This design was run with a modified .lib file in place of the original IHP SG13G2 PDK's. Gate delays, capacitances and power were changed (see the excerpt below), so these are not the results of the original IHP SG13G2. The PDK's .lef, .gds and wire RC files are unchanged.

**config.mk**
```make
export PLATFORM = ihp-sg13g2
export DESIGN_NAME = mem_access
export DESIGN_NICKNAME = d
export VERILOG_FILES = /design/src/rtl/mem_access.sv
export SDC_FILE = /design/constraint.sdc
export NUM_CORES = 1
export LEC_CHECK = 0
export BUFFER_PORTS_ARGS = -buffer_cell sg13g2_buf_2
export CORE_MARGIN = 22
export CORE_UTILIZATION = 51
export CTS_CLUSTER_SIZE = 7
export DETAILED_ROUTE_END_ITERATION = 8
export GPL_TIMING_DRIVEN = 0
export HOLD_SLACK_MARGIN = 0.15
export LIB_FILES = /design/modified/sg13g2_stdcell_typ_1p20V_25C.lib
export PLACE_DENSITY = 0.77
export SLEW_MARGIN = 10
export SYNTH_ARGS = -nofsm -noshare
export SYNTH_HDL_FRONTEND = slang
export SYNTH_SLANG_ARGS = --single-unit
```
**constraint.sdc**
```tcl
create_clock -name clk -period 0.97 [get_ports clk]
set_input_delay 0.0485 -clock clk [delete_from_list [all_inputs] [get_ports clk]]
set_output_delay 0.0485 -clock clk [all_outputs]
set_load 0.02 [all_outputs]
```
**src/rtl/mem_access.sv**
```systemverilog
// rtl/mem_access.sv - MEM stage: load/store decode, alignment check, req/ack data bus, read capture
module mem_access (
    input  logic        clk,
    input  logic        rst,
    input  logic        stall,
    input  logic        flush,
    input  logic [7:0]  aluop,
    input  logic [31:0] m_vaddr,
    input  logic [31:0] opr2,
    output logic        bus_req,
    output logic        bus_wr,
    output logic [3:0]  bus_be,
    output logic [31:0] bus_addr,
    output logic [31:0] bus_wdata,
    input  logic        bus_ack,
    input  logic [31:0] bus_rdata,
    output logic [31:0] m_rdata,
    output logic        stallreq,
    output logic        exc_adel,
    output logic        exc_ades
);
    localparam logic [7:0] OP_LB  = 8'h20, OP_LH  = 8'h21, OP_LWL = 8'h22, OP_LW  = 8'h23;
    localparam logic [7:0] OP_LBU = 8'h24, OP_LHU = 8'h25, OP_LWR = 8'h26;
    localparam logic [7:0] OP_SB  = 8'h28, OP_SH  = 8'h29, OP_SWL = 8'h2a, OP_SW  = 8'h2b;
    localparam logic [7:0] OP_SWR = 8'h2e;

    typedef enum logic [1:0] {IDLE, BUSY, HOLD, DRAIN} state_t;
    state_t state, state_nxt;

    logic        is_load, is_store, addr_err, go;
    logic [1:0]  a;
    logic [3:0]  c_be;
    logic [31:0] c_wdata;
    logic [31:0] l_addr, l_wdata;
    logic [3:0]  l_be;
    logic        l_wr;

    assign a = m_vaddr[1:0];

    always_comb begin
        is_load  = 1'b0;
        is_store = 1'b0;
        addr_err = 1'b0;
        c_be     = 4'b1111;
        c_wdata  = opr2;
        case (aluop)
            OP_LB, OP_LBU, OP_LWL, OP_LWR: is_load = 1'b1;
            OP_LH, OP_LHU: begin
                is_load  = 1'b1;
                addr_err = a[0];
            end
            OP_LW: begin
                is_load  = 1'b1;
                addr_err = |a;
            end
            OP_SB: begin
                is_store = 1'b1;
                c_be     = 4'b0001 << a;
                c_wdata  = {4{opr2[7:0]}};
            end
            OP_SH: begin
                is_store = 1'b1;
                addr_err = a[0];
                c_be     = a[1] ? 4'b1100 : 4'b0011;
                c_wdata  = {2{opr2[15:0]}};
            end
            OP_SW: begin
                is_store = 1'b1;
                addr_err = |a;
            end
            OP_SWL: begin
                is_store = 1'b1;
                case (a)
                    2'b00:   begin c_be = 4'b0001; c_wdata = {24'b0, opr2[31:24]}; end
                    2'b01:   begin c_be = 4'b0011; c_wdata = {16'b0, opr2[31:16]}; end
                    2'b10:   begin c_be = 4'b0111; c_wdata = {8'b0, opr2[31:8]};   end
                    default: begin c_be = 4'b1111; c_wdata = opr2;                 end
                endcase
            end
            OP_SWR: begin
                is_store = 1'b1;
                case (a)
                    2'b00:   begin c_be = 4'b1111; c_wdata = opr2;                 end
                    2'b01:   begin c_be = 4'b1110; c_wdata = {opr2[23:0], 8'b0};   end
                    2'b10:   begin c_be = 4'b1100; c_wdata = {opr2[15:0], 16'b0};  end
                    default: begin c_be = 4'b1000; c_wdata = {opr2[7:0], 24'b0};   end
                endcase
            end
            default: ;
        endcase
    end

    assign exc_adel = is_load  & addr_err & ~flush;
    assign exc_ades = is_store & addr_err & ~flush;
    assign go       = (is_load | is_store) & ~addr_err & ~flush;

    always_comb begin
        state_nxt = state;
        bus_req   = 1'b0;
        bus_wr    = 1'b0;
        bus_be    = 4'b0;
        bus_addr  = 32'b0;
        bus_wdata = 32'b0;
        stallreq  = 1'b0;
        case (state)
            IDLE: begin
                if (go) begin
                    bus_req   = 1'b1;
                    bus_wr    = is_store;
                    bus_be    = c_be;
                    bus_addr  = {m_vaddr[31:2], 2'b00};
                    bus_wdata = c_wdata;
                    stallreq  = ~bus_ack;
                    if (bus_ack) state_nxt = stall ? HOLD : IDLE;
                    else         state_nxt = BUSY;
                end
            end
            BUSY, DRAIN: begin
                bus_req   = 1'b1;
                bus_wr    = l_wr;
                bus_be    = l_be;
                bus_addr  = l_addr;
                bus_wdata = l_wdata;
                // The ack cycle of a live transaction releases the pipeline so the same op is not reissued
                stallreq  = (state == DRAIN) | ~bus_ack;
                if (state == DRAIN) begin
                    if (bus_ack) state_nxt = IDLE;
                end else if (bus_ack) begin
                    state_nxt = (stall & ~flush) ? HOLD : IDLE;
                end else if (flush) begin
                    state_nxt = DRAIN;
                end
            end
            HOLD: if (~stall | flush) state_nxt = IDLE;
            default: state_nxt = IDLE;
        endcase
    end

    always_ff @(posedge clk or negedge rst) begin
        if (!rst) begin
            state   <= IDLE;
            l_addr  <= 32'b0;
            l_wdata <= 32'b0;
            l_be    <= 4'b0;
            l_wr    <= 1'b0;
            m_rdata <= 32'b0;
        end else begin
            state <= state_nxt;
            if (state == IDLE && go) begin
                l_addr  <= {m_vaddr[31:2], 2'b00};
                l_wdata <= c_wdata;
                l_be    <= c_be;
                l_wr    <= is_store;
            end
            if (bus_ack && ((state == IDLE && go && is_load) || (state == BUSY && !l_wr)))
                m_rdata <= bus_rdata;
        end
    end
endmodule
```
**ihp-sg13g2_excerpts/config.mk**
```make
# Excerpt of ihp-sg13g2/config.mk
# The design's config.mk overrides what is set with ?=.
export DONT_USE_CELLS += \
sg13g2_lgcp_1 \
sg13g2_sighold \
sg13g2_slgcp_1 \
sg13g2_dfrbp_2
export CORE_MARGIN ?= 17.5
export PLACE_DENSITY ?= 0.65
export MIN_ROUTING_LAYER    ?= Metal2
export MAX_ROUTING_LAYER    ?= Metal5
```
**ihp-sg13g2_excerpts/tech.lef**
```lef
# Excerpt of ihp-sg13g2/lef/sg13g2_tech.lef
LAYER Metal2
  TYPE ROUTING ;
  DIRECTION VERTICAL ;
  PITCH 0.48 ;
  WIDTH 0.20 ;
END Metal2
LAYER Metal3
  TYPE ROUTING ;
  DIRECTION HORIZONTAL ;
  PITCH 0.42 ;
  WIDTH 0.20 ;
END Metal3
LAYER Metal4
  TYPE ROUTING ;
  DIRECTION VERTICAL ;
  PITCH 0.48 ;
  WIDTH 0.20 ;
END Metal4
LAYER Metal5
  TYPE ROUTING ;
  DIRECTION HORIZONTAL ;
  PITCH 0.42 ;
  WIDTH 0.20 ;
END Metal5
# Excerpt of ihp-sg13g2/lef/sg13g2_stdcell.lef
SITE CoreSite
  CLASS CORE ;
  SIZE 0.48 BY 3.78 ;
END CoreSite
```
**ihp-sg13g2_excerpts/setRC.tcl**
```tcl
# Excerpt of ihp-sg13g2/setRC.tcl
# Resistance in kohm and capacitance in pF, per um of wire. Final timing uses extracted values instead.
set_layer_rc -layer Metal2 -resistance 2.53519E-03 -capacitance 1.69121E-04
set_layer_rc -layer Metal3 -resistance 1.54329E-03 -capacitance 1.82832E-04
set_layer_rc -layer Metal4 -resistance 6.31424E-04 -capacitance 1.66454E-04
set_layer_rc -layer Metal5 -resistance 6.84051E-04 -capacitance 8.57431E-05
set_wire_rc -signal -resistance 2.07259E-03 -capacitance 1.73072E-04
set_wire_rc -clock -resistance 2.48603E-03 -capacitance 1.44812E-04
```
**ihp-sg13g2_excerpts/modified/cells.lib**
```liberty
/* modified .lib (not the original values) */
/* Excerpt of the modified library that the flow read. Cells: for some kinds of gate, the type with
   the most instances after synthesis (run 1). Some cells of the worst setup path after layout (run
   1) are included. Some of that path's arcs have their delay table, with only the index points near
   the path's slews and loads. Where several tables fit an arc's edges, the slowest sets its delay;
   tables that set no delay on this path are left out. The other tables are samples, cut to their
   first index points. Other cells, attributes and tables are omitted. */
/* /design/modified/sg13g2_stdcell_typ_1p20V_25C.lib (modified) */
library (sg13g2_stdcell_typ_1p20V_25C) {
  delay_model : table_lookup;
  capacitive_load_unit (1,pf);
  leakage_power_unit : "1pW";
  time_unit : "1ns";
  voltage_unit : "1V";
  nom_voltage : 1.2;
  power_lut_template (POWER_7x7ds1) {
    variable_1 : input_transition_time;
    variable_2 : total_output_net_capacitance;
  }
  lu_table_template (TIMING_DELAY_7x7ds1) {
    variable_1 : input_net_transition;
    variable_2 : total_output_net_capacitance;
  }
  power_lut_template (passive_POWER_7x1ds1) {
    variable_1 : input_transition_time;
  }
  cell (sg13g2_a21o_1) {
    area : 12.7008;
    pin (X) {
      direction : "output";
      function : "((A1*A2)+B1)";
      max_capacitance : 0.3;
      timing () {
        related_pin : "B1";
        timing_sense : positive_unate;
        timing_type : combinational;
        when : "(A1 * !A2)";
        cell_rise (TIMING_DELAY_7x7ds1) {
          index_1 ("0.174, 0.3294, 0.6408");
          index_2 ("0.001, 0.0234, 0.039");
          values ( \
            "0.073576, 0.1213, 0.150829", \
            "0.09374, 0.144697, 0.174185", \
            "0.121328, 0.178973, 0.208717" \
          );
        }
      }
    }
    pin (A1) {
      direction : "input";
      capacitance : 0.00274476;
      rise_capacitance : 0.00273708;
      fall_capacitance : 0.00275244;
    }
    pin (A2) {
      direction : "input";
      capacitance : 0.00283541;
      rise_capacitance : 0.0028799;
      fall_capacitance : 0.00279091;
    }
    pin (B1) {
      direction : "input";
      capacitance : 0.00265795;
      rise_capacitance : 0.00272292;
      fall_capacitance : 0.00259298;
    }
  }
  cell (sg13g2_a221oi_1) {
    area : 14.5152;
    pin (Y) {
      direction : "output";
      function : "!((A1*A2)+(B1*B2)+C1)";
      max_capacitance : 0.3;
      timing () {
        related_pin : "C1";
        timing_sense : negative_unate;
        timing_type : combinational;
        when : "(!A1 * !A2 * B1 * !B2)";
        cell_rise (TIMING_DELAY_7x7ds1) {
          index_1 ("0.0186, 0.0966, 0.174");
          index_2 ("0.001, 0.0234");
          values ( \
            "0.0413681, 0.154962", \
            "0.0606787, 0.176922", \
            "0.0743186, 0.198728" \
          );
        }
      }
    }
    pin (A1) {
      direction : "input";
      capacitance : 0.00299622;
      rise_capacitance : 0.00297066;
      fall_capacitance : 0.00302177;
    }
    pin (A2) {
      direction : "input";
      capacitance : 0.00303249;
      rise_capacitance : 0.00308127;
      fall_capacitance : 0.00298373;
    }
    pin (B1) {
      direction : "input";
      capacitance : 0.00295378;
      rise_capacitance : 0.00294537;
      fall_capacitance : 0.00296218;
    }
    pin (B2) {
      direction : "input";
      capacitance : 0.0030508;
      rise_capacitance : 0.0031161;
      fall_capacitance : 0.0029855;
    }
    pin (C1) {
      direction : "input";
      capacitance : 0.00288446;
      rise_capacitance : 0.0029627;
      fall_capacitance : 0.00280621;
    }
  }
  cell (sg13g2_a22oi_1) {
    area : 10.8486;
    cell_leakage_power : 118.035;
    pin (Y) {
      direction : "output";
      function : "!((A1*A2)+(B1*B2))";
      max_capacitance : 0.3;
    }
    pin (A1) {
      direction : "input";
      capacitance : 0.00313465;
      rise_capacitance : 0.00311138;
      fall_capacitance : 0.00315792;
    }
    pin (A2) {
      direction : "input";
      capacitance : 0.00312665;
      rise_capacitance : 0.00317853;
      fall_capacitance : 0.00307477;
    }
    pin (B1) {
      direction : "input";
      capacitance : 0.00306825;
      rise_capacitance : 0.0032068;
      fall_capacitance : 0.00292971;
    }
    pin (B2) {
      direction : "input";
      capacitance : 0.00304554;
      rise_capacitance : 0.00310958;
      fall_capacitance : 0.00298152;
    }
  }
  cell (sg13g2_and2_1) {
    area : 9.072;
    cell_leakage_power : 254.579;
    pin (X) {
      direction : "output";
      function : "(A*B)";
      max_capacitance : 0.3;
      timing () {
        related_pin : "A";
        timing_sense : positive_unate;
        timing_type : combinational;
        cell_rise (TIMING_DELAY_7x7ds1) {
          index_1 ("0.0186, 0.0966, 0.174");
          index_2 ("0.001, 0.0234");
          values ( \
            "0.053701, 0.109416", \
            "0.0797746, 0.136278", \
            "0.0968849, 0.154058" \
          );
        }
      }
    }
    pin (A) {
      direction : "input";
      capacitance : 0.00233916;
      rise_capacitance : 0.00234082;
      fall_capacitance : 0.00233748;
    }
    pin (B) {
      direction : "input";
      capacitance : 0.00233323;
      rise_capacitance : 0.00238234;
      fall_capacitance : 0.00228412;
    }
  }
  cell (sg13g2_buf_1) {
    area : 7.2576;
    cell_leakage_power : 109.214;
    pin (X) {
      direction : "output";
      function : "A";
      max_capacitance : 0.3;
    }
    pin (A) {
      direction : "input";
      capacitance : 0.0027387;
      rise_capacitance : 0.0027742;
      fall_capacitance : 0.0027032;
    }
  }
  cell (sg13g2_buf_16) {
    area : 45.36;
    pin (X) {
      direction : "output";
      function : "A";
      max_capacitance : 4.8;
      timing () {
        related_pin : "A";
        timing_sense : positive_unate;
        timing_type : combinational;
        cell_fall (TIMING_DELAY_7x7ds1) {
          index_1 ("0.0186, 0.0966");
          index_2 ("0.001, 0.3744, 0.624");
          values ( \
            "0.0429236, 0.0881008, 0.112412", \
            "0.0681068, 0.114164, 0.138415" \
          );
        }
      }
    }
    pin (A) {
      direction : "input";
      capacitance : 0.0206304;
      rise_capacitance : 0.0209763;
      fall_capacitance : 0.0202844;
    }
  }
  cell (sg13g2_buf_2) {
    area : 9.072;
    pin (X) {
      direction : "output";
      function : "A";
      max_capacitance : 0.6;
      timing () {
        related_pin : "A";
        timing_sense : positive_unate;
        timing_type : combinational;
        cell_fall (TIMING_DELAY_7x7ds1) {
          index_1 ("0.0186, 0.0966, 0.174");
          index_2 ("0.001, 0.0468");
          values ( \
            "0.0415124, 0.0833462", \
            "0.0661835, 0.108901", \
            "0.0824038, 0.126417" \
          );
        }
      }
    }
    pin (A) {
      direction : "input";
      capacitance : 0.0031693;
      rise_capacitance : 0.00322223;
      fall_capacitance : 0.00311638;
    }
  }
  cell (sg13g2_dfrbpq_1) {
    area : 48.9888;
    cell_leakage_power : 612.619;
    pin (Q) {
      direction : "output";
      function : "IQ";
      max_capacitance : 0.3;
    }
    pin (CLK) {
      direction : "input";
      capacitance : 0.00315744;
      rise_capacitance : 0.00338506;
      fall_capacitance : 0.00289187;
      internal_power () {
        rise_power (passive_POWER_7x1ds1) {
          index_1 ("0.0186, 0.0966, 0.174");
          values ( \
            "0.0128143, 0.0123662, 0.0123968" \
          );
        }
      }
    }
    pin (D) {
      direction : "input";
      capacitance : 0.00161837;
      rise_capacitance : 0.00160686;
      fall_capacitance : 0.00162988;
    }
    pin (RESET_B) {
      direction : "input";
      capacitance : 0.00579879;
      rise_capacitance : 0.00581011;
      fall_capacitance : 0.00578935;
    }
    ff (IQ,IQN) {
      clear : "RESET_B'";
      clocked_on : "CLK";
      next_state : "D";
    }
  }
  cell (sg13g2_dfrbpq_2) {
    area : 50.8032;
    pin (Q) {
      direction : "output";
      function : "IQ";
      max_capacitance : 0.6;
      timing () {
        related_pin : "CLK";
        timing_sense : non_unate;
        timing_type : rising_edge;
        cell_fall (TIMING_DELAY_7x7ds1) {
          index_1 ("0.0186, 0.0966");
          index_2 ("0.001, 0.0468, 0.078");
          values ( \
            "0.111753, 0.153543, 0.177033", \
            "0.13693, 0.178672, 0.202187" \
          );
        }
      }
    }
    pin (CLK) {
      direction : "input";
      capacitance : 0.00316813;
      rise_capacitance : 0.00339614;
      fall_capacitance : 0.00290211;
    }
    pin (D) {
      direction : "input";
      capacitance : 0.00162254;
      rise_capacitance : 0.0016112;
      fall_capacitance : 0.00163389;
    }
    pin (RESET_B) {
      direction : "input";
      capacitance : 0.00584902;
      rise_capacitance : 0.00586083;
      fall_capacitance : 0.00583918;
    }
    ff (IQ,IQN) {
      clear : "RESET_B'";
      clocked_on : "CLK";
      next_state : "D";
    }
  }
  cell (sg13g2_inv_1) {
    area : 5.4432;
    cell_leakage_power : 86.3144;
    pin (Y) {
      direction : "output";
      function : "!(A)";
      max_capacitance : 0.3;
      timing () {
        related_pin : "A";
        timing_sense : negative_unate;
        timing_type : combinational;
        cell_rise (TIMING_DELAY_7x7ds1) {
          index_1 ("0.0186, 0.0966, 0.174");
          index_2 ("0.001, 0.0234, 0.039");
          values ( \
            "0.0207703, 0.0857459, 0.129418", \
            "0.0402317, 0.128653, 0.174065", \
            "0.0499539, 0.16264, 0.213349" \
          );
        }
      }
    }
    pin (A) {
      direction : "input";
      capacitance : 0.0029248;
      rise_capacitance : 0.00297758;
      fall_capacitance : 0.00287202;
    }
  }
  cell (sg13g2_mux2_1) {
    area : 18.144;
    cell_leakage_power : 290.68;
    pin (X) {
      direction : "output";
      function : "(!S*A0)+(S*A1)";
      max_capacitance : 0.3;
      timing () {
        related_pin : "A0";
        timing_sense : positive_unate;
        timing_type : combinational;
        cell_rise (TIMING_DELAY_7x7ds1) {
          index_1 ("0.0186, 0.0966, 0.174");
          index_2 ("0.001, 0.0234");
          values ( \
            "0.0590995, 0.111927", \
            "0.0856657, 0.138743", \
            "0.103744, 0.157489" \
          );
        }
      }
      internal_power () {
        related_pin : "S";
        rise_power (POWER_7x7ds1) {
          index_1 ("0.0186, 0.0966, 0.174");
          index_2 ("0.001, 0.0234, 0.039");
          values ( \
            "0.00998445, 0.0104031, 0.0104334", \
            "0.00988397, 0.0102814, 0.0103456", \
            "0.00984965, 0.0101692, 0.010237" \
          );
        }
      }
    }
    pin (A0) {
      direction : "input";
      capacitance : 0.00328105;
      rise_capacitance : 0.00333115;
      fall_capacitance : 0.00323093;
    }
    pin (A1) {
      direction : "input";
      capacitance : 0.00340384;
      rise_capacitance : 0.00345374;
      fall_capacitance : 0.00335394;
    }
    pin (S) {
      direction : "input";
      capacitance : 0.00595937;
      rise_capacitance : 0.00601398;
      fall_capacitance : 0.00590476;
    }
  }
  cell (sg13g2_nand2_1) {
    area : 7.2576;
    cell_leakage_power : 77.1833;
    pin (Y) {
      direction : "output";
      function : "!(A*B)";
      max_capacitance : 0.3;
    }
    pin (A) {
      direction : "input";
      capacitance : 0.00303023;
      rise_capacitance : 0.00307402;
      fall_capacitance : 0.00298643;
    }
    pin (B) {
      direction : "input";
      capacitance : 0.00312703;
      rise_capacitance : 0.00325083;
      fall_capacitance : 0.00300321;
    }
  }
  cell (sg13g2_nand4_1) {
    area : 10.8864;
    pin (Y) {
      direction : "output";
      function : "!(A*B*C*D)";
      max_capacitance : 0.3;
      timing () {
        related_pin : "A";
        timing_sense : negative_unate;
        timing_type : combinational;
        cell_fall (TIMING_DELAY_7x7ds1) {
          index_1 ("0.0186, 0.0966");
          index_2 ("0.001, 0.0234");
          values ( \
            "0.0479994, 0.198416", \
            "0.0699584, 0.226381" \
          );
        }
      }
    }
    pin (A) {
      direction : "input";
      capacitance : 0.00301458;
      rise_capacitance : 0.00304759;
      fall_capacitance : 0.00298156;
    }
    pin (B) {
      direction : "input";
      capacitance : 0.00316086;
      rise_capacitance : 0.00326233;
      fall_capacitance : 0.00305937;
    }
    pin (C) {
      direction : "input";
      capacitance : 0.00318052;
      rise_capacitance : 0.00329534;
      fall_capacitance : 0.00306571;
    }
    pin (D) {
      direction : "input";
      capacitance : 0.00314931;
      rise_capacitance : 0.00327733;
      fall_capacitance : 0.00302129;
    }
  }
  cell (sg13g2_nor2_2) {
    area : 10.8864;
    pin (Y) {
      direction : "output";
      function : "!(A+B)";
      max_capacitance : 0.3;
      timing () {
        related_pin : "A";
        timing_sense : negative_unate;
        timing_type : combinational;
        cell_rise (TIMING_DELAY_7x7ds1) {
          index_1 ("0.0186, 0.0966");
          index_2 ("0.001, 0.0234");
          values ( \
            "0.0370309, 0.0998308", \
            "0.0589644, 0.128684" \
          );
        }
      }
    }
    pin (A) {
      direction : "input";
      capacitance : 0.00609349;
      rise_capacitance : 0.00604548;
      fall_capacitance : 0.00614149;
    }
    pin (B) {
      direction : "input";
      capacitance : 0.00588454;
      rise_capacitance : 0.00603868;
      fall_capacitance : 0.00573039;
    }
  }
  cell (sg13g2_nor2b_1) {
    area : 9.072;
    cell_leakage_power : 113.324;
    pin (Y) {
      direction : "output";
      function : "!(A+!B_N)";
      max_capacitance : 0.3;
    }
    pin (A) {
      direction : "input";
      capacitance : 0.00306965;
      rise_capacitance : 0.00314725;
      fall_capacitance : 0.00299206;
    }
    pin (B_N) {
      direction : "input";
      capacitance : 0.00237923;
      rise_capacitance : 0.00241094;
      fall_capacitance : 0.00234753;
    }
  }
  cell (sg13g2_o21ai_1) {
    area : 9.072;
    cell_leakage_power : 139.304;
    pin (Y) {
      direction : "output";
      function : "!((A1+A2)*B1)";
      max_capacitance : 0.3;
      timing () {
        related_pin : "A1";
        timing_sense : negative_unate;
        timing_type : combinational;
        cell_rise (TIMING_DELAY_7x7ds1) {
          index_1 ("0.0186, 0.0966, 0.174");
          index_2 ("0.001, 0.0234, 0.039");
          values ( \
            "0.0487943, 0.163248, 0.241618", \
            "0.0696043, 0.186903, 0.265481", \
            "0.0831353, 0.207148, 0.286013" \
          );
        }
      }
      internal_power () {
        related_pin : "B1";
        rise_power (POWER_7x7ds1) {
          index_1 ("0.0186, 0.0966");
          index_2 ("0.001, 0.0234, 0.039");
          values ( \
            "0.00207137, 0.00269951, 0.00269018", \
            "0.00188378, 0.00241082, 0.00245849" \
          );
        }
      }
    }
    pin (A1) {
      direction : "input";
      capacitance : 0.00306811;
      rise_capacitance : 0.0031524;
      fall_capacitance : 0.00298382;
    }
    pin (A2) {
      direction : "input";
      capacitance : 0.00303995;
      rise_capacitance : 0.00321006;
      fall_capacitance : 0.00286983;
    }
    pin (B1) {
      direction : "input";
      capacitance : 0.00292076;
      rise_capacitance : 0.00300265;
      fall_capacitance : 0.00283887;
    }
  }
  cell (sg13g2_or4_1) {
    area : 14.5152;
    cell_leakage_power : 232.084;
    pin (X) {
      direction : "output";
      function : "(A+B+C+D)";
      max_capacitance : 0.3;
      timing () {
        related_pin : "A";
        timing_sense : positive_unate;
        timing_type : combinational;
        cell_rise (TIMING_DELAY_7x7ds1) {
          index_1 ("0.0186, 0.0966");
          index_2 ("0.001, 0.0234, 0.039");
          values ( \
            "0.0398545, 0.0809427, 0.107012", \
            "0.0652717, 0.10627, 0.132348" \
          );
        }
      }
    }
    pin (A) {
      direction : "input";
      capacitance : 0.00315718;
      rise_capacitance : 0.00317324;
      fall_capacitance : 0.00314111;
    }
    pin (B) {
      direction : "input";
      capacitance : 0.00304652;
      rise_capacitance : 0.00308935;
      fall_capacitance : 0.00300371;
    }
    pin (C) {
      direction : "input";
      capacitance : 0.00300656;
      rise_capacitance : 0.00306875;
      fall_capacitance : 0.00294437;
    }
    pin (D) {
      direction : "input";
      capacitance : 0.00290639;
      rise_capacitance : 0.00303362;
      fall_capacitance : 0.00277917;
    }
  }
  cell (sg13g2_tielo) {
    area : 7.2576;
    cell_leakage_power : 99.4986;
    pin (L_LO) {
      direction : "output";
      function : "0";
    }
  }
}
```
Results with the modified .lib:
Cells and area after synthesis (run 1), for the excerpt's cell types

Cells by type:

| cell type                     | count | area of all instances (µm²) |
|---|---|---|
| o21ai_1                       | 189   | 1,714.6 |
| nand2_1                       | 133   | 965.3 |
| dfrbpq_1                      | 101   | 4,947.9 |
| buf_1                         | 72    | 522.5 |
| mux2_1                        | 55    | 997.9 |
| inv_1                         | 43    | 234.1 |
| a22oi_1                       | 42    | 455.6 |
| nor2b_1                       | 37    | 335.7 |
| a221oi_1                      | 34    | 493.5 |
| or4_1                         | 32    | 464.5 |
| buf_2                         | 26    | 235.9 |
| a21o_1                        | 4     | 50.8 |
| nand4_1                       | 2     | 21.8 |
| nor2_2                        | 2     | 21.8 |
| and2_1                        | 2     | 18.1 |
| tielo                         | 1     | 7.3 |
| types not in the excerpt (16) | 151   | 1,779.9 |
| total                         | 926   | 13,267.1 |

Cell delays on the worst setup path of the routed design (run 1)

With extracted wires. A load is pins plus wire; the timer also models wire resistance, so a delay can differ from the table's value at that load.

Path type: flip-flop to output port
Clock arrival at the launching flip-flop: 0.2067 ns

Arcs:

| cell type | timing arc | transitions | wire delay to the input (ns) | input transition (ns) | output load (pF) | arc delay (ns) |
|---|---|---|---|---|---|---|
| dfrbpq_2  | CLK->Q     | rise->fall  | 0.0000                       | 0.0197                | 0.0172           | 0.1268 |
| buf_8     | A->X       | fall->fall  | 0.0002                       | 0.0263                | 0.0156           | 0.0488 |
| nor2_2    | A->Y       | fall->rise  | 0.0003                       | 0.0147                | 0.0092           | 0.0588 |
| buf_1     | A->X       | rise->rise  | 0.0001                       | 0.0498                | 0.0058           | 0.0523 |
| nand4_1   | A->Y       | rise->fall  | 0.0001                       | 0.0228                | 0.0061           | 0.0834 |
| buf_2     | A->X       | fall->fall  | 0.0001                       | 0.0853                | 0.0143           | 0.0749 |
| buf_1     | A->X       | fall->fall  | 0.0001                       | 0.0242                | 0.0050           | 0.0442 |
| buf_2     | A->X       | fall->fall  | 0.0001                       | 0.0172                | 0.0119           | 0.0510 |
| buf_8     | A->X       | fall->fall  | 0.0001                       | 0.0207                | 0.0460           | 0.0540 |
| buf_16    | A->X       | fall->fall  | 0.0006                       | 0.0215                | 0.0783           | 0.0528 |
| buf_16    | A->X       | fall->fall  | 0.0008                       | 0.0202                | 0.0330           | 0.0472 |
| buf_16    | A->X       | fall->fall  | 0.0006                       | 0.0150                | 0.0346           | 0.0456 |
| a221oi_1  | C1->Y      | fall->rise  | 0.0007                       | 0.0151                | 0.0167           | 0.1200 |
| a21o_1    | B1->X      | rise->rise  | 0.0004                       | 0.1809                | 0.0124           | 0.0988 |
| buf_8     | A->X       | rise->rise  | 0.0002                       | 0.0438                | 0.0292           | 0.0536 |

Arrival: 1.2240 ns
Data required time: 0.9215 ns
Path slack: -0.3025 ns

Results with the modified .lib:
==> impl_metrics.py, run 1 <==
metrics = {
    "logic_synthesis": {
        "synth_top_area_share": 0.373,
        "yosysMostFrequentCell": "o21ai_1",
        "ys_seq_area_frac": 0.373,
        "yosysUniqueCellTypes": 32,
        "ys_seq_elements": 101,
        "ys_top_cells_by_count": "o21ai_1 (189), nand2_1 (133), dfrbpq_1 (101), buf_1 (72), mux2_1 (55)",
        "syn-cell-area_um2": 13300,
        "synth_area_per_cell_um2": 14.3,
        "syn_inst": 926,
        "synth_area_leader_cell": "dfrbpq_1",
        "synthTopCellsByArea": "dfrbpq_1 (37%), o21ai_1 (13%), mux2_1 (7.5%)",
        "ys.flop_type": "dfrbpq_1",
        "yosys_warnings": 1,
    },
    "run_status": {
        "status": "finished, violations left",
        "violations": "fanout limit, setup timing",
    },
    "detailed_routing": {
        "first_pass_iters": 5,
        "drt_first_iter_violations": 1111,
        "metal4_length_um": 5880,
        "viasPerCell": 7.00,
        "vias": 9980,
        "routedWlPerCell_um": 33.6,
        "dr_wl_metal3_um": 19400,
        "wl_metal2_um": 22500,
        "ant_nets": 0,
        "wl_um": 48000,
        "drc": 0,
    },
    "worst_setup_path": {
        "crit_required_ns": 0.92,
        "ff2ff_path_depth": 20,
        "critPathKind": "reg2out",
        "start_kind": "flop",
        "arrival_ns": 1.22,
        "end_kind": "output port",
        "cp_max_fo": 4,
    },
    "sta": {
        "min_period_ns": 1.27,
        "clock_skew_ns": 0.0153,
        "hold_viol": 0,
        "rsz0062_at_grt": "yes",
        "fin_crit_sh": 1.31,
        "drv_slew": 0,
        "timing.final.ws_setup_ns": -0.303,
        "max-slew-margin-rel": 0.900,
        "fmax_mhz": 786,
        "worstMarginPinSlew_ns": 0.250,
        "setup_violations": 142,
        "drv_fanout": 1,
        "whs_ns": 0.151,
    },
    "grt": {
        "grt_usage": 0.140,
        "overflow": 0,
        "antenna_found_initial": 0,
        "grt_pass1_wl_um": 67600,
        "grt_max_degree": 17,
        "first_global_vias": 9175,
    },
    "clocking": {
        "ctsLongestPathBuffers": 2,
        "htree_levels": 4,
        "cts.sinks": 101,
        "cts_tree": "done",
        "clk_latency_ns": 0.22,
        "cts.clk_slew.worst_paths_ns": 0.02,
        "numCtsBuffers": 17,
        "clockRootBuffer": "buf_8",
    },
    "pwr": {
        "ir_drop_v": 0.0150,
        "p_leak_nw": 709,
        "power-per-cell-area_nw_per_um2": 663,
    },
    "floorplanning": {
        "num_io_pins": 214,
        "die_h_um": 205,
        "n_tap_cell": 0,
        "die_area_um2": 42100,
        "start_util": 0.520,
        "rows": 42,
        "die_w_um": 205,
        "core-area_um2": 25500,
    },
    "hold_path": {
        "hp-class": "in2reg",
        "hold_depth": 4,
    },
    "finish": {
        "nets": 1526,
        "nFillCells": 965,
        "drive_above_1_share": 0.242,
        "area_growth_pct": 53.2,
        "antennaDiodeCount": 0,
        "final_core_util": 0.796,
        "final_cells": 1426,
    },
    "place": {
        "port_buffers": 207,
        "placed_cells": 1244,
        "gp_congestion": 0.576,
        "dp_hpwl_um": 32600,
    },
    "run": {
        "cap_violations": 0,
    },
}
## timing repair
item	in CTS	in global routing
endpoints found under the setup margin	170	157
cloned	0	0
setup buffers	56	22
gates resized for setup	83	110
pin swaps	53	60
hold buffers	100	1
hold endpoints to repair	101	1
## stage by stage
stage                     power, mW  worst slack [ns]  setup TNS [ns]  instance area (um2)
after floorplan                8.50             0.112               0                13300
after global placement         9.01            -0.201          -17.19                15200
after detailed placement       9.14            -0.419          -46.78                16000
after CTS                      13.3            -0.246          -14.01                19200
after global routing           13.8            -0.375          -28.36                20300
final                          13.5            -0.303          -20.15                20300
## logic make-up (layout without fill, tap and decap cells)
family,after synthesis,in the layout,synth area share
AND/OR/NAND/NOR,337,337,0.235
AO/OA/AOI/OAI,274,274,0.208
flip-flops,101,101,0.373
multiplexers,63,63,0.0982
other,1,2,0.000547
buffers and inverters,150,649,0.0856
## path summary, 6_finish.rpt
kind                       slack [ns]               startpoint                       to
min reg2reg                      0.19  l_wdata[14]$_DFFE_PN0P_  l_wdata[14]$_DFFE_PN0P_
max                             -0.30     state[0]$_DFFE_PN0P_                bus_be[0]
min in group asynchronous        0.32                      rst   l_wdata[9]$_DFFE_PN0P_
max in group asynchronous        0.06                      rst  l_wdata[27]$_DFFE_PN0P_
min                              0.15                 aluop[3]      l_be[2]$_DFFE_PN0P_
max reg2reg                     -0.22     state[0]$_DFFE_PN0P_     state[1]$_DFFE_PN0P_
## per-layer routing
metal,GRT usage,part of all wire,vias up
Metal5,0.000414,0.0037,-
Metal4,0.0151,0.12,29
Metal3,0.204,0.40,833
Metal2,0.361,0.47,4684
Metal1,-,-,4434
## registers in the layout, indices dropped and copies added (netlist names)
name,flops
m_rdata,32
state,2
l_be,4
l_wdata,32
l_wr,1
l_addr,30
## cells in the final DEF (no fill, tap or decap), types with 5 or more instances in the layout
master	count
nor2b_1	37
buf_4	9
mux4_1	8
dfrbpq_1	99
inv_1	43
nand2_1	133
dlygate4sd3_1	101
buf_1	170
nor2_1	7
nand2b_1	15
buf_2	253
buf_16	43
a221oi_1	34
o21ai_1	189
or4_1	32
nand3_1	52
mux2_1	55
a22oi_1	42
nand3b_1	5
nor4_1	34
or3_1	8
buf_8	28
## report_power, final
group          switching (mW)  internal [mW]  total (mW)
logic                   0.999          0.964        1.96
registers               0.237           7.37        7.60
clock network            1.54           2.38        3.92
## critical path: stages (launching register included)
cell      delay (ns)
dfrbpq_2        0.13
buf_8           0.05
nor2_2          0.06
buf_1           0.05
nand4_1         0.08
buf_2           0.07
buf_1           0.04
buf_2           0.05
buf_8           0.05
buf_16          0.05
buf_16          0.05
buf_16          0.05
a221oi_1        0.12
a21o_1          0.10
buf_8           0.05
## cell type report
cell class / instances / area (um2) / area share
Multi-Input combinational cell: 674 / 7190 / 0.354
Timing Repair Buffer: 477 / 5880 / 0.289
Sequential cell: 101 / 4950 / 0.244
Buffer: 99 / 1200 / 0.0588
Clock buffer: 28 / 849 / 0.0418
Inverter: 45 / 252 / 0.0124
Tie cell: 2 / 14.5 / 0.000714
Note: power is estimated with default switching activity, not from simulation.
==> run 2: changes to the inputs <==
--- a/config.mk
+++ b/config.mk
@@ -6,14 +6,17 @@
 export NUM_CORES = 1
 export LEC_CHECK = 0
 export BUFFER_PORTS_ARGS = -buffer_cell sg13g2_buf_2
+export CELL_PAD_IN_SITES_DETAIL_PLACEMENT = 1
+export CELL_PAD_IN_SITES_GLOBAL_PLACEMENT = 1
+export CORE_ASPECT_RATIO = 1.5
 export CORE_MARGIN = 22
-export CORE_UTILIZATION = 51
+export CORE_UTILIZATION = 42
 export CTS_CLUSTER_SIZE = 7
 export DETAILED_ROUTE_END_ITERATION = 8
 export GPL_TIMING_DRIVEN = 0
 export HOLD_SLACK_MARGIN = 0.15
 export LIB_FILES = /design/modified/sg13g2_stdcell_typ_1p20V_25C.lib
-export PLACE_DENSITY = 0.77
+export PLACE_DENSITY_LB_ADDON = 0.1
 export SLEW_MARGIN = 10
 export SYNTH_ARGS = -nofsm -noshare
 export SYNTH_HDL_FRONTEND = slang
Results with the modified .lib:
==> run 2 against run 1 <==
Effect of this change:
- non-clock buffer count rose by 8
- final cell count grew 0.56%
- largest power group unchanged
- the run still ends with fanout limit, setup timing unresolved
- clock skew is 0.011 ns lower
- wire length grew 14%
- maximum frequency decreased by 3.5%
- utilization fell by 14 points
- setup slack got worse by 0.046 ns
- via count is 1.1% lower
==> impl_metrics.py, run 2 (same netlist as run 1, synthesis figures left out) <==
metrics = {
    "run_status": {
        "status": "finished, violations left",
        "violations": "fanout limit, setup timing",
    },
    "sta": {
        "clock_skew_ns": 0.00464,
        "hold_viol": 0,
        "setup_violations": 158,
        "drv_slew": 0,
        "rsz0062_at_grt": "yes",
        "whs_ns": 0.148,
        "fmax_mhz": 759,
        "timing.final.ws_setup_ns": -0.348,
        "worstMarginPinSlew_ns": 0.234,
        "max-slew-margin-rel": 0.907,
        "drv_fanout": 1,
        "fin_crit_sh": 1.36,
        "min_period_ns": 1.32,
    },
    "worst_setup_path": {
        "cp_max_fo": 7,
        "critPathKind": "reg2out",
        "start_kind": "flop",
        "arrival_ns": 1.27,
        "end_kind": "output port",
        "crit_required_ns": 0.92,
    },
    "pwr": {
        "swShare": 0.212,
        "combPwrFrac": 0.149,
        "p_int_mw": 10.7,
        "power-per-cell-area_nw_per_um2": 663,
        "clkPwrFrac": 0.292,
        "pwr-share-seq": 0.559,
        "p_sw_mw": 2.89,
        "p_leak_nw": 988,
        "ir_drop_v": 0.0311,
    },
    "clocking": {
        "htree_levels": 4,
        "cts.clk_slew.worst_paths_ns": 0.02,
        "clk_latency_ns": 0.21,
        "numCtsBuffers": 17,
        "cts.sinks": 101,
        "cts_tree": "done",
        "ctsLongestPathBuffers": 2,
        "clockRootBuffer": "buf_8",
    },
    "grt": {
        "antenna_found_initial": 0,
        "first_global_vias": 9642,
        "overflow": 0,
        "grt_max_degree": 17,
        "grt_pass1_wl_um": 77800,
        "grt_usage": 0.142,
    },
    "finish": {
        "final_core_util": 0.657,
        "nFillCells": 2055,
        "reg_top3": "l_wdata: 32 flops, m_rdata: 32 flops, l_addr: 30 flops",
        "area_growth_pct": 54.8,
        "finalInstanceArea_um2": 20500,
        "nets": 1534,
        "drive_above_1_share": 0.255,
        "layout_commonest_cell": "buf_2",
        "antennaDiodeCount": 0,
        "layout_common_cells": "buf_2 (265), o21ai_1 (189), buf_1 (156), nand2_1 (132), dlygate4sd3_1 (101)",
    },
    "detailed_routing": {
        "first_pass_iters": 5,
        "ant_nets": 0,
        "viasPerCell": 6.88,
        "wl_um": 54700,
        "vias": 9869,
        "metal4_length_um": 5380,
        "drt_first_iter_violations": 995,
        "wl_metal2_um": 29600,
        "drc": 0,
        "routedWlPerCell_um": 38.1,
        "dr_wl_metal3_um": 19700,
    },
    "floorplanning": {
        "start_util": 0.425,
        "core-area_um2": 31200,
        "die_w_um": 189,
        "n_tap_cell": 0,
        "die_h_um": 262,
        "rows": 57,
        "num_io_pins": 214,
        "die_area_um2": 49500,
    },
    "place": {
        "port_buffers": 207,
        "place_area_um2": 16000,
        "dp_hpwl_um": 38400,
        "gp_congestion": 0.565,
    },
    "hold_path": {
        "hp-class": "in2reg",
    },
    "run": {
        "cap_violations": 0,
    },
}
[run 2: changes by cell type in the layout (fill, tap and decap cells not counted), moves of 2 or more]
| cell | change |
|---|---|
| buf_4 | +8 |
| buf_2 | +12 |
| buf_16 | +2 |
| buf_1 | -14 |
[run 2: worst paths after layout]
check / from / endpoint / slack (ns) / cells past startpoint
hold reg to reg: l_wdata[5]$_DFFE_PN0P_ / l_wdata[5]$_DFFE_PN0P_ / 0.19 / 2
max in group asynchronous: rst / l_addr[19]$_DFFE_PN0P_ / 0.15 / 6
setup / recovery: state[0]$_DFFE_PN0P_ / bus_wdata[30] / -0.35 / 13
setup reg to reg: state[0]$_DFFE_PN0P_ / l_addr[22]$_DFFE_PN0P_ / -0.19 / 14
min in group asynchronous: rst / l_wdata[31]$_DFFE_PN0P_ / 0.33 / 3
hold / removal: aluop[7] / l_be[2]$_DFFE_PN0P_ / 0.15 / 5
[run 2: final cells by class]
type / count / area, um2 / area share
Multi-Input combinational cell: 674 / 7190 / 0.350
Timing Repair Buffer: 483 / 5960 / 0.290
Sequential cell: 101 / 4950 / 0.241
Buffer: 101 / 1320 / 0.0643
Clock buffer: 28 / 849 / 0.0414
Inverter: 45 / 249 / 0.0121
Tie cell: 2 / 14.5 / 0.000707
[run 2: critical path, cell delays in order, from the launching register on]
cell      delay, ns
dfrbpq_2       0.13
buf_8          0.05
nor2_2         0.07
buf_1          0.05
nand4_1        0.07
buf_2          0.07
nand2b_1       0.09
buf_2          0.08
buf_8          0.05
buf_16         0.05
buf_16         0.05
buf_16         0.05
o21ai_1        0.14
buf_2          0.10
[run 2: power by group through the flow]
| stage | combinational (mW) | sequential (mW) | clock (mW) |
|---|---|---|---|
| after floorplan | 0.930 | 7.57 | 0 |
| final | 2.02 | 7.61 | 3.98 |
| after detailed placement | 1.58 | 7.63 | 0 |
| after global placement | 1.44 | 7.61 | 0 |
| after global routing | 2.18 | 7.65 | 4.14 |
| after CTS | 1.91 | 7.59 | 3.98 |
[run 2: repair_timing]
item	4_1_cts	5_1_grt
endpoints found under the hold margin	102	1
setup buffers	55	19
resized for setup	135	73
hold buffers	100	1
endpoints found under the setup margin	170	159
pin swaps	57	31
[run 2: through the flow]
step	TNS, ns	cells	setup slack, ns	total power, mW
3_3_place_gp	-22.94	1134	-0.248	9.05
3_5_place_dp	-53.93	1244	-0.529	9.20
6_report	-25.68	1434	-0.348	13.6
2_1_floorplan	0	927	0.112	8.50
4_1_cts	-16.05	1423	-0.270	13.5
5_1_grt	-35.92	1434	-0.413	14.0
[run 2: per-layer routing]
layer   up-vias  GRT usage  share of wire
Metal1     4451          -              -
Metal2     4800      0.400           0.54
Metal3      616      0.178           0.36
Metal4        2     0.0178          0.098
Metal5        -          0        0.00031
